--- src/rtl/multi_cycle_ctrl_pkg.sv ---
// multi_cycle_ctrl_pkg: state, opcode, funct and ALU encodings for the multicycle control FSM
package multi_cycle_ctrl_pkg;
  typedef enum logic [3:0] {
    S_IF      = 4'd0,
    S_ID      = 4'd1,
    S_MEM_ADR = 4'd2,
    S_MEM_RD  = 4'd3,
    S_LW_WB   = 4'd4,
    S_MEM_WR  = 4'd5,
    S_R_EXE   = 4'd6,
    S_R_WB    = 4'd7,
    S_BEQ     = 4'd8,
    S_JMP     = 4'd9,
    S_I_EXE   = 4'd10,
    S_I_WB    = 4'd11
  } state_t;
  localparam logic [5:0] OP_R    = 6'b000000;
  localparam logic [5:0] OP_LW   = 6'b100011;
  localparam logic [5:0] OP_SW   = 6'b101011;
  localparam logic [5:0] OP_BEQ  = 6'b000100;
  localparam logic [5:0] OP_J    = 6'b000010;
  localparam logic [5:0] OP_ADDI = 6'b001000;
  localparam logic [5:0] OP_SLTI = 6'b001010;
  localparam logic [5:0] FN_ADD = 6'b100000;
  localparam logic [5:0] FN_SUB = 6'b100010;
  localparam logic [5:0] FN_AND = 6'b100100;
  localparam logic [5:0] FN_OR  = 6'b100101;
  localparam logic [5:0] FN_XOR = 6'b100110;
  localparam logic [5:0] FN_NOR = 6'b100111;
  localparam logic [5:0] FN_SLT = 6'b101010;
  localparam logic [5:0] FN_SRL = 6'b000010;
  localparam logic [2:0] ALU_AND = 3'b000;
  localparam logic [2:0] ALU_OR  = 3'b001;
  localparam logic [2:0] ALU_ADD = 3'b010;
  localparam logic [2:0] ALU_XOR = 3'b011;
  localparam logic [2:0] ALU_NOR = 3'b100;
  localparam logic [2:0] ALU_SRL = 3'b101;
  localparam logic [2:0] ALU_SUB = 3'b110;
  localparam logic [2:0] ALU_SLT = 3'b111;
  function automatic state_t id_next(input logic [5:0] op, input logic r_legal);
    case (op)
      OP_R:             return r_legal ? S_R_EXE : S_IF;
      OP_LW, OP_SW:     return S_MEM_ADR;
      OP_BEQ:           return S_BEQ;
      OP_J:             return S_JMP;
      OP_ADDI, OP_SLTI: return S_I_EXE;
      default:          return S_IF;
    endcase
  endfunction
endpackage

--- src/rtl/multi_cycle_ctrl_alu_decoder.sv ---
// alu_decoder: R-type funct to ALU operation, with legality and overflow-check flags
module alu_decoder
  import multi_cycle_ctrl_pkg::*;
(
  input  logic [5:0] funct,
  output logic [2:0] alu_op,
  output logic       ovf_chk,
  output logic       legal
);
  always_comb begin
    alu_op = ALU_ADD;
    legal  = 1'b1;
    case (funct)
      FN_ADD:  alu_op = ALU_ADD;
      FN_SUB:  alu_op = ALU_SUB;
      FN_AND:  alu_op = ALU_AND;
      FN_OR:   alu_op = ALU_OR;
      FN_XOR:  alu_op = ALU_XOR;
      FN_NOR:  alu_op = ALU_NOR;
      FN_SLT:  alu_op = ALU_SLT;
      FN_SRL:  alu_op = ALU_SRL;
      default: legal  = 1'b0;
    endcase
  end
  assign ovf_chk = (funct == FN_ADD) | (funct == FN_SUB);
endmodule

--- src/rtl/multi_cycle_ctrl.sv ---
// multi_cycle_ctrl: Moore control FSM sequencing the multicycle MIPS datapath
module multi_cycle_ctrl
  import multi_cycle_ctrl_pkg::*;
(
  input  logic        clk,
  input  logic        reset,
  input  logic        MIO_ready,
  input  logic [31:0] Inst,
  input  logic        zero,
  input  logic        overflow,
  output logic        MemRead,
  output logic        MemWrite,
  output logic        CPU_MIO,
  output logic        IorD,
  output logic        IRWrite,
  output logic        RegWrite,
  output logic        ALUSrcA,
  output logic        PCWrite,
  output logic        PCWriteCond,
  output logic        Branch,
  output logic [1:0]  RegDst,
  output logic [1:0]  MemtoReg,
  output logic [1:0]  ALUSrcB,
  output logic [1:0]  PCSource,
  output logic [2:0]  ALU_operation,
  output logic [3:0]  state_out
);
  state_t     state_q, state_d;
  logic       ovf_q, ovf_d;
  logic [5:0] op;
  logic [2:0] r_alu_op;
  logic       r_ovf_chk, r_legal;
  logic       unused_zero;
  assign op = Inst[31:26];
  assign unused_zero = zero;
  alu_decoder u_dec (
    .funct   (Inst[5:0]),
    .alu_op  (r_alu_op),
    .ovf_chk (r_ovf_chk),
    .legal   (r_legal)
  );
  always_ff @(posedge clk) begin
    if (reset) begin
      state_q <= S_IF;
      ovf_q   <= 1'b0;
    end else begin
      state_q <= state_d;
      ovf_q   <= ovf_d;
    end
  end
  always_comb begin
    state_d = state_q;
    ovf_d   = ovf_q;
    if (MIO_ready) begin
      case (state_q)
        S_IF:      state_d = S_ID;
        S_ID:      state_d = id_next(op, r_legal);
        S_MEM_ADR: state_d = (op == OP_SW) ? S_MEM_WR : S_MEM_RD;
        S_MEM_RD:  state_d = S_LW_WB;
        S_R_EXE:   state_d = S_R_WB;
        S_I_EXE:   state_d = S_I_WB;
        default:   state_d = S_IF;
      endcase
      ovf_d = (state_q == S_R_EXE) ? overflow & r_ovf_chk :
              (state_q == S_I_EXE) ? overflow & (op == OP_ADDI) :
              (state_q == S_IF)    ? 1'b0 : ovf_q;
    end
  end
  always_comb begin
    {MemRead, MemWrite, IorD, IRWrite, RegWrite, ALUSrcA, PCWrite, PCWriteCond, Branch} = '0;
    {RegDst, MemtoReg, ALUSrcB, PCSource} = '0;
    ALU_operation = ALU_ADD;
    state_out     = state_q;
    case (state_q)
      S_IF: begin
        {MemRead, IRWrite, ALUSrcA, PCWrite} = '1;
        ALUSrcB = 2'b01;
      end
      S_ID: begin
        ALUSrcA = 1'b1;
        ALUSrcB = 2'b11;
      end
      S_MEM_ADR: ALUSrcB = 2'b10;
      S_MEM_RD:  {MemRead, IorD} = '1;
      S_LW_WB: begin
        MemtoReg = 2'b01;
        RegWrite = 1'b1;
      end
      S_MEM_WR:  {MemWrite, IorD} = '1;
      S_R_EXE:   ALU_operation = r_alu_op;
      S_R_WB: begin
        RegDst   = 2'b01;
        RegWrite = !ovf_q;
      end
      S_BEQ: begin
        ALU_operation = ALU_SUB;
        {PCWriteCond, Branch} = '1;
        PCSource = 2'b01;
      end
      S_JMP: begin
        PCSource = 2'b10;
        PCWrite  = 1'b1;
      end
      S_I_EXE: begin
        ALUSrcB       = 2'b10;
        ALU_operation = (op == OP_SLTI) ? ALU_SLT : ALU_ADD;
      end
      S_I_WB:  RegWrite = !ovf_q;
      default: ;
    endcase
    // a stalled bus must see no state-changing write strobes
    if (!MIO_ready) {PCWrite, PCWriteCond, IRWrite, RegWrite, MemWrite} = '0;
    if (reset) begin
      {MemRead, MemWrite, IorD, IRWrite, RegWrite, ALUSrcA, PCWrite, PCWriteCond, Branch} = '0;
      {RegDst, MemtoReg, ALUSrcB, PCSource, ALU_operation, state_out} = '0;
    end
  end
  assign CPU_MIO = MemRead | MemWrite;
endmodule

--- config.mk ---
export PLATFORM = ihp-sg13g2
export DESIGN_NAME = multi_cycle_ctrl
export DESIGN_NICKNAME = d
export VERILOG_FILES = /design/src/rtl/multi_cycle_ctrl_pkg.sv /design/src/rtl/multi_cycle_ctrl_alu_decoder.sv /design/src/rtl/multi_cycle_ctrl.sv
export SDC_FILE = /design/constraint.sdc
export NUM_CORES = 1
export LEC_CHECK = 0
export BUFFER_PORTS_ARGS = -buffer_cell sg13g2_buf_2
export CORE_AREA = 18 18 81 84
export CTS_CLUSTER_DIAMETER = 100
export DETAILED_ROUTE_END_ITERATION = 6
export DIE_AREA = 0 0 99 102
export PLACE_DENSITY = 0.74
export SLEW_MARGIN = 25
export SYNTH_ARGS = -nofsm -noshare
export SYNTH_HDL_FRONTEND = slang
export SYNTH_SLANG_ARGS = --single-unit
--- constraint.sdc ---
create_clock -name clk -period 2.05 [get_ports clk]
set_input_delay 0.205 -clock clk [delete_from_list [all_inputs] [get_ports clk]]
set_output_delay 0.205 -clock clk [all_outputs]
set_load 0.02 [all_outputs]
==> results of run 1 <==
path summary, 6_finish.rpt:
| path | from | end | slack, ns | depth (start not counted) |
|---|---|---|---|---|
| worst min-delay path | reset | ovf_q | 0.21 | 2 |
| worst max-delay path | state_q[2] | ALU_operation[2] | 0.51 | 6 |
| worst min register to register | ovf_q | ovf_q | 0.32 | 2 |
| worst max register to register | state_q[2] | ovf_q | 0.74 | 6 |
metrics by stage:
step | util (%) | hold slack [ns]
2_1_floorplan | - | 0.276
3_3_place_gp | 45.3 | 0.287
3_5_place_dp | 45.3 | 0.305
4_1_cts | 46.2 | 0.212
5_1_grt | 46.2 | 0.228
6_report | 46.2 | 0.214
kinds of logic after synthesis:
family | Yosys count | synth area share [%]
and+or+nand+nor | 83 | 51.3
AOI/OAI and AO/OA | 27 | 18.0
buffers and inverters | 21 | 11.5
DFF | 5 | 16.3
other | 2 | 0.967
xor gates and xnor gates | 2 | 1.93
sequential cells by signal, indices dropped and copies added (netlist names):
name     count
state_q      4
ovf_q        1
cells in the final DEF (no fill, tap or decap), types with 5 or more instances in the layout:
cell	Yosys	routed
inv_1	12	13
nand2_1	11	11
o21ai_1	6	6
nor4_1	5	5
nor2_1	21	21
dfrbpq_1	5	5
nor3_1	7	7
a21oi_1	14	14
buf_1	5	6
buf_2	1	41
tiehi	1	5
nand2b_1	13	13
per-layer routing:
layer | up-vias | global-route usage (%)
Metal2 | 482 | 16.6
Metal5 | - | 0
Metal4 | 0 | 0.188
Metal1 | 560 | -
Metal3 | 41 | 7.51
layout make-up:
class                   count  area (um2)
fillers                   272        2160
multi-input cells         112        1070
repair buffers             44         388
flip-flops and latches      5         245
inverters                  12        65.3
tie cells                   7        50.8
clock buffers               3        27.2
clock inverters             1        5.44
power breakdown:
group          switching, uW  internal (uW)  total [uW]
Sequential              5.88            138         143
Combinational           70.0           44.4         114
Clock                   27.8           30.2        58.2
==> impl_metrics.py, run 1 <==
metrics = {
    "status": {
        "run_status": "finished, final reports clean",
    },
    "yosys": {
        "ys_seq_area_share_pct": 16.3,
        "synth_top_area_cell": "dfrbpq_1",
        "avgSynthCellArea_um2": 10.7,
        "postSynthCellCount": 140,
        "synth_ff_type": "dfrbpq_1",
        "synth.most_common_cell": "nor2_1",
        "yosysUniqueCellTypes": 32,
        "synthTopCellsByCount": "nor2_1, a21oi_1, nand2b_1, inv_1, nand2_1",
        "synth_warnings": 1,
        "synthTopCellsByArea": "dfrbpq_1, nor2_1, a21oi_1, nand2b_1, nand2_1",
        "synth_area_um2": 1500,
        "ys_seq_elements": 5,
        "synth_top_area_share_pct": 16.3,
    },
    "worst_setup_path": {
        "critPathArrivalTime_ns": 1.33,
        "crit_path_start_kind": "flip-flop",
        "crit_path_cell_trace": "buf_1 -> nand3b_1 -> nor3_1 -> nand3b_1 -> a21oi_1 -> buf_2",
        "critPathRequiredTime_ns": 1.85,
        "path_max_fanout": 8,
        "crit_path_frequent_cell": "nand3b_1",
        "slowest_stage": "dfrbpq_1",
        "path_buf_inv": 2,
        "crit_family": "simple AND/OR/NAND/NOR gates",
        "critical_path_class": "flip-flop to output port",
        "slowest_delay_ns": 0.27,
        "cp-end-kind": "output port",
    },
    "cells_and_area": {
        "area_growth_pct": 23.3,
        "final_cells": 184,
        "nets": 222,
        "num_antenna_cells": 0,
        "final_area_um2": 1850,
        "drive_gt1_share_pct": 25.0,
    },
    "clock_network": {
        "cts_num_sinks": 5,
        "clk_path_buf_depth": 2,
        "hold_buffers": 0,
        "cts_root_buf": "buf_2",
        "insertion_delay_ns": 0.15,
        "post_cts_resize_count": 0,
        "clkSlewWorstSetupHoldPaths_ns": 0.04,
        "cts-buffers-inserted": 3,
        "postCtsSetupBuffers": 0,
        "cts_htree_levels": 1,
        "cts_tree": "built",
    },
    "timing": {
        "worst_slew_pin_slew_ns": 0.213,
        "max_clock_freq_mhz": 651,
        "period_share_pct": 74.9,
        "fin_setup_tns_ns": 0,
        "rsz0062_at_grt": "false",
        "fin_crit_ns": 1.54,
        "finalHoldViolCount": 0,
        "slew_headroom_pct": 91.5,
        "clock_skew_ns": 0.00751,
        "drv_fanout": 0,
        "worst_slack_ns": 0.515,
        "finalSetupViolCount": 0,
        "slew_violations": 0,
    },
    "global_route": {
        "grt_max_degree": 9,
        "grt_overflow": 0,
        "grt_pass1_wl_mm": 6.68,
        "grt_pass1_vias": 1070,
        "antenna_found_initial": 0,
        "grt_use_total_pct": 5.84,
    },
    "detailed_routing": {
        "drt_iter0_drc": 93,
        "dr_wl_metal4_um": 203,
        "wire_per_inst_um": 22.4,
        "ant_nets": 0,
        "drtPass1Iterations": 4,
        "drc": 0,
        "vias_per_cell": 5.89,
        "vias": 1083,
        "drt_wl_total_mm": 4.11,
        "routedLengthmetal2_mm": 2.35,
        "dr.max_layer_used": "Metal4",
        "metal3_length_mm": 1.56,
    },
    "flow_run": {
        "maxCapViolCount": 0,
    },
    "die": {
        "dieHeight_um": 102,
        "core_area_um2": 4010,
        "io_pins": 62,
        "well_tap_count": 0,
        "initial_core_util_pct": 37.4,
        "rows": 17,
        "die_w_um": 99,
        "die_area_um2": 10100,
    },
    "power_and_ir_drop": {
        "power.total_uw": 316,
        "ir_drop_uv": 918,
        "power_density_nw_per_um2": 171,
        "p_leak_uw": 0.140,
    },
    "placed_design": {
        "dp.cells": 180,
        "port_buffers": 38,
        "gp_congestion": 0.511,
        "hpwl_mm": 3.51,
        "dpl_worst_slack_ns": 0.691,
        "place_area_um2": 1820,
    },
    "hold_path": {
        "hold_class": "input port to flip-flop",
    },
}
Power figures use the tool's default switching activity.
==> inputs of run 2 (changes only) <==
==> constraint.sdc (replaced) <==
create_clock -name clk -period 1.5 [get_ports clk]
set_input_delay 0.15 -clock clk [delete_from_list [all_inputs] [get_ports clk]]
set_output_delay 0.15 -clock clk [all_outputs]
set_load 0.02 [all_outputs]
==> run 2 against run 1 <==
Critical path depth up 1. Worst setup slack worse by 0.33 ns. Non-clock buffer count up 1. Final area up 0.59%. Combinational power up 39%. Clock-buffer cell count unchanged. Global-route usage down 0.16 points. Total power up 36%. First-iteration DRC count up 19%. Register-to-register slack worse by 0.43 ns. Core utilization up 0.27 points. Clock skew down 0.0030 ns. Critical endpoint is now CPU_MIO. Largest cell class unchanged. Highest routed layer unchanged.
==> impl_metrics.py, run 2 (synthesis results as in run 1) <==
metrics = {
    "worst_setup_path": {
        "reg2reg_depth": 6,
        "r2r-start": "state_q[0]",
        "critPathRequiredTime_ns": 1.35,
        "crit_path_cell_trace": "buf_2 -> buf_1 -> or2_1 -> nand2b_1 -> nor3_1 -> or2_1 -> buf_2",
        "r2r_setup_slack_ns": 0.31,
        "cp-end-kind": "output port",
        "slowest_stage": "dfrbpq_1",
        "slowest_delay_ns": 0.21,
        "critical_path_class": "flip-flop to output port",
        "critPathArrivalTime_ns": 1.16,
        "reg2reg_to": "state_q[0]",
        "path_max_fanout": 8,
        "crit_path_start_kind": "flip-flop",
    },
    "placed_design": {
        "port_buffers": 38,
        "hpwl_mm": 3.40,
        "gp_congestion": 0.511,
        "place_area_um2": 1830,
    },
    "global_route": {
        "grt_max_degree": 9,
        "grt_pass1_wl_mm": 6.62,
        "grt_use_total_pct": 5.68,
        "grt_overflow": 0,
        "antenna_found_initial": 0,
        "grt_pass1_vias": 1049,
    },
    "detailed_routing": {
        "ant_nets": 0,
        "drt_wl_total_mm": 4.03,
        "drc": 0,
        "vias": 1082,
        "drt_iter0_drc": 111,
        "drtPass1Iterations": 4,
        "wire_per_inst_um": 21.8,
        "vias_per_cell": 5.85,
    },
    "clock_network": {
        "postCtsSetupBuffers": 0,
        "post_cts_resize_count": 0,
        "cts-buffers-inserted": 3,
        "cts_htree_levels": 1,
        "hold_buffers": 0,
        "cts_tree": "built",
        "clkSlewWorstSetupHoldPaths_ns": 0.04,
        "clk_path_buf_depth": 2,
        "insertion_delay_ns": 0.15,
        "cts_num_sinks": 5,
        "cts_root_buf": "buf_2",
    },
    "cells_and_area": {
        "largest_register_ffs": 4,
        "regMostFlops": "state_q",
        "final_cell_mix": "buf_2, nor2_1, a21oi_1",
        "finish.utilization_pct": 46.4,
        "final_common_cell": "buf_2",
        "area_growth_pct": 24.1,
        "final_area_um2": 1860,
        "nets": 223,
        "num_antenna_cells": 0,
        "reg_top3": "state_q x4, ovf_q x1",
        "drive_gt1_share_pct": 25.9,
    },
    "timing": {
        "max_clock_freq_mhz": 761,
        "drv_fanout": 0,
        "fin_crit_ns": 1.31,
        "slew_headroom_pct": 91.8,
        "finalSetupViolCount": 0,
        "slew_violations": 0,
        "clock_skew_ns": 0.00451,
        "finalHoldViolCount": 0,
        "rsz0062_at_grt": "false",
        "worst_slew_pin_slew_ns": 0.207,
        "period_share_pct": 87.6,
        "whs_ns": 0.171,
        "fin_setup_tns_ns": 0,
    },
    "hold_path": {
        "min_delay_path_depth": 2,
        "hold_class": "input port to flip-flop",
        "worstHoldStart": "reset",
        "worst_hold_path.endpoint": "ovf_q",
    },
    "die": {
        "die_w_um": 99,
        "die_area_um2": 10100,
        "io_pins": 62,
        "rows": 17,
        "initial_core_util_pct": 37.4,
        "core_area_um2": 4010,
        "dieHeight_um": 102,
        "well_tap_count": 0,
    },
    "status": {
        "run_status": "finished, final reports clean",
    },
    "power_and_ir_drop": {
        "p_leak_uw": 0.137,
        "power_density_nw_per_um2": 232,
        "power.total_uw": 431,
        "ir_drop_uv": 805,
    },
    "flow_run": {
        "maxCapViolCount": 0,
    },
}
-- run 2: changes by cell type in the layout (fill, tap and decap cells not counted), sizes merged --
cell  before  now
buf       47   48
-- run 2: worst max-delay path by stage --
stage / from / endpoint / slack, ns / depth (start not counted)
floorplan: state_q[2] / PCSource[0] / 0.45 / 5
global placement: state_q[1] / state_q[3] / 0.35 / 6
finish: state_q[2] / CPU_MIO / 0.19 / 7
global route: state_q[2] / ALU_operation[2] / 0.09 / 7
CTS: state_q[2] / CPU_MIO / 0.19 / 7
detailed placement: state_q[0] / state_q[0] / 0.32 / 6
-- run 2: power breakdown --
| group | internal [uW] | switching, uW |
|---|---|---|
| Combinational | 61.9 | 96.7 |
| Clock | 41.2 | 35.3 |
| Sequential | 188 | 7.88 |
| Total | 291 | 140 |
-- run 2: cell type report --
type | instances | area [um2]
inverters | 12 | 65.3
repair buffers | 45 | 399
tie cells | 7 | 50.8
flip-flops and latches | 5 | 245
clock inverters | 1 | 5.44
fillers | 273 | 2150
multi-input cells | 112 | 1070
clock buffers | 3 | 27.2
-- run 2: worst max-delay path: cells and delay by family, from the launching register on --
family,cells,cell delay (ns)
AND/OR/NAND/NOR,4,0.45
buffers and inverters,3,0.35
flip-flops,1,0.21
-- run 2: per-stage QoR --
step	setup WS (ns)	cells
floorplan	0.450	145
global placement	0.350	181
detailed placement	0.322	181
CTS	0.194	185
global route	0.0871	185
finish	0.185	185
-- run 2: per-layer routing --
| layer | vias to the layer above | global-route usage [%] | routed length, um |
|---|---|---|---|
| Metal5 | - | 0 | 0 |
| Metal2 | 490 | 15.8 | 2260 |
| Metal1 | 564 | - | - |
| Metal4 | 0 | 0 | 118 |
| Metal3 | 28 | 7.73 | 1650 |
==> inputs of run 3 (changes only) <==
--- a/config.mk
+++ b/config.mk
@@ -11,6 +11,7 @@
 export DETAILED_ROUTE_END_ITERATION = 6
 export DIE_AREA = 0 0 99 102
 export PLACE_DENSITY = 0.74
+export RECOVER_POWER = 25
 export SLEW_MARGIN = 25
 export SYNTH_ARGS = -nofsm -noshare
 export SYNTH_HDL_FRONTEND = slang
==> run 3 against run 2 <==
First-iteration DRC count shrank 20%. Sequential share of layout area grew 0.077 points. Hold slack lost 0.0014 ns. Sequential power is essentially flat. Global-route usage is the same. Core utilization shrank 0.27 points. Clock-buffer cell count is the same.
==> impl_metrics.py, run 3 (synthesis results as in run 1) <==
metrics = {
    "status": {
        "run_status": "finished, final reports clean",
    },
    "die": {
        "initial_core_util_pct": 37.4,
        "io_pins": 62,
        "well_tap_count": 0,
        "die_w_um": 99,
        "dieHeight_um": 102,
        "core_area_um2": 4010,
        "die_area_um2": 10100,
        "rows": 17,
    },
    "power_and_ir_drop": {
        "power_density_nw_per_um2": 232,
        "p_leak_uw": 0.137,
        "ir_drop_uv": 796,
    },
    "worst_setup_path": {
        "cp-end-kind": "output port",
        "reg2reg_depth": 6,
        "slowest_delay_ns": 0.21,
        "crit_path_cell_trace": "buf_2 -> buf_1 -> or2_1 -> nand2b_1 -> nor3_1 -> or2_1 -> buf_2",
        "crit_family": "simple AND/OR/NAND/NOR gates",
        "path_max_fanout": 8,
        "path_buf_inv": 3,
        "critical_path_class": "flip-flop to output port",
        "slowest_stage": "dfrbpq_1",
        "critPathArrivalTime_ns": 1.16,
        "critPathRequiredTime_ns": 1.35,
        "crit_path_start_kind": "flip-flop",
        "path_depth": 7,
    },
    "clock_network": {
        "insertion_delay_ns": 0.15,
        "cts_num_sinks": 5,
        "postCtsSetupBuffers": 0,
        "clkSlewWorstSetupHoldPaths_ns": 0.04,
        "clk_path_buf_depth": 2,
        "cts-buffers-inserted": 3,
        "cts_htree_levels": 1,
        "cts_root_buf": "buf_2",
        "cts_tree": "built",
        "hold_buffers": 0,
        "post_cts_resize_count": 0,
    },
    "timing": {
        "finalSetupViolCount": 0,
        "clock_skew_ns": 0.00433,
        "period_share_pct": 87.2,
        "fin_setup_tns_ns": 0,
        "slew_violations": 0,
        "drv_fanout": 0,
        "fin_crit_ns": 1.31,
        "max_clock_freq_mhz": 765,
        "slew_headroom_pct": 91.9,
        "worst_slew_pin_slew_ns": 0.203,
        "rsz0062_at_grt": "false",
        "finalHoldViolCount": 0,
    },
    "detailed_routing": {
        "drtPass1Iterations": 4,
        "vias_per_cell": 5.86,
        "drc": 0,
        "metal3_length_mm": 1.62,
        "vias": 1084,
        "ant_nets": 0,
        "dr_wl_metal4_um": 146,
        "drt_iter0_drc": 89,
        "drt_wl_total_mm": 4.00,
        "routedLengthmetal2_mm": 2.23,
        "wire_per_inst_um": 21.6,
    },
    "global_route": {
        "grt_use_total_pct": 5.68,
        "grt_pass1_vias": 1049,
        "grt_overflow": 0,
        "grt_pass1_wl_mm": 6.62,
        "grt_max_degree": 9,
        "antenna_found_initial": 0,
    },
    "hold_path": {
        "hold_class": "input port to flip-flop",
        "min_delay_path_depth": 2,
    },
    "cells_and_area": {
        "final_cell_mix": "buf_2, nor2_1, a21oi_1",
        "nets": 223,
        "final_common_cell": "buf_2",
        "reg_top3": "state_q x4, ovf_q x1",
        "drive_gt1_share_pct": 23.2,
        "num_antenna_cells": 0,
        "final_area_um2": 1850,
        "regMostFlops": "state_q",
        "largest_register_ffs": 4,
        "area_growth_pct": 23.3,
    },
    "flow_run": {
        "maxCapViolCount": 0,
    },
    "placed_design": {
        "gp_congestion": 0.511,
        "place_area_um2": 1830,
        "hpwl_mm": 3.40,
        "port_buffers": 38,
    },
}
## run 3: cell count changes in the layout (fill, tap and decap cells not counted)
cell / delta
buf_1: +4
nor2b_1: +1
buf_2: -4
nor2b_2: -1
## run 3: path summary, 6_finish.rpt
| check | start | to | slack (ns) |
|---|---|---|---|
| max | state_q[2] | CPU_MIO | 0.19 |
| min | reset | ovf_q | 0.17 |
| max reg2reg | state_q[0] | state_q[0] | 0.30 |
| min reg2reg | ovf_q | ovf_q | 0.31 |
## run 3: layout make-up
class	count	area, um2
fill	276	2160
clock inverter	1	5.44
timing repair buffer	45	392
inverter	12	65.3
tie	7	50.8
sequential	5	245
multi-input combinational	112	1070
clock buffer	3	27.2
## run 3: report_power, final
group	switching, uW	internal (uW)
combinational	96.0	60.1
clock	35.6	41.2
sequential	7.58	188
## run 3: metrics by stage
| step | hold WS (ns) | total power, uW | utilization (%) | std cells | setup slack (ns) |
|---|---|---|---|---|---|
| 2_1_floorplan | 0.271 | 300 | - | 145 | 0.450 |
| 3_3_place_gp | 0.292 | 350 | 45.6 | 181 | 0.350 |
| 3_5_place_dp | 0.300 | 354 | 45.6 | 181 | 0.322 |
| 4_1_cts | 0.171 | 430 | 46.4 | 185 | 0.194 |
| 5_1_grt | 0.183 | 457 | 46.2 | 185 | 0.0922 |
| 6_report | 0.170 | 429 | 46.2 | 185 | 0.192 |
## run 3: layer usage
layer	vias up	track usage (%)	part of all wire, %
Metal1	565	-	-
Metal2	484	15.8	56
Metal3	35	7.73	41
Metal4	0	0	3.7
Metal5	-	0	0
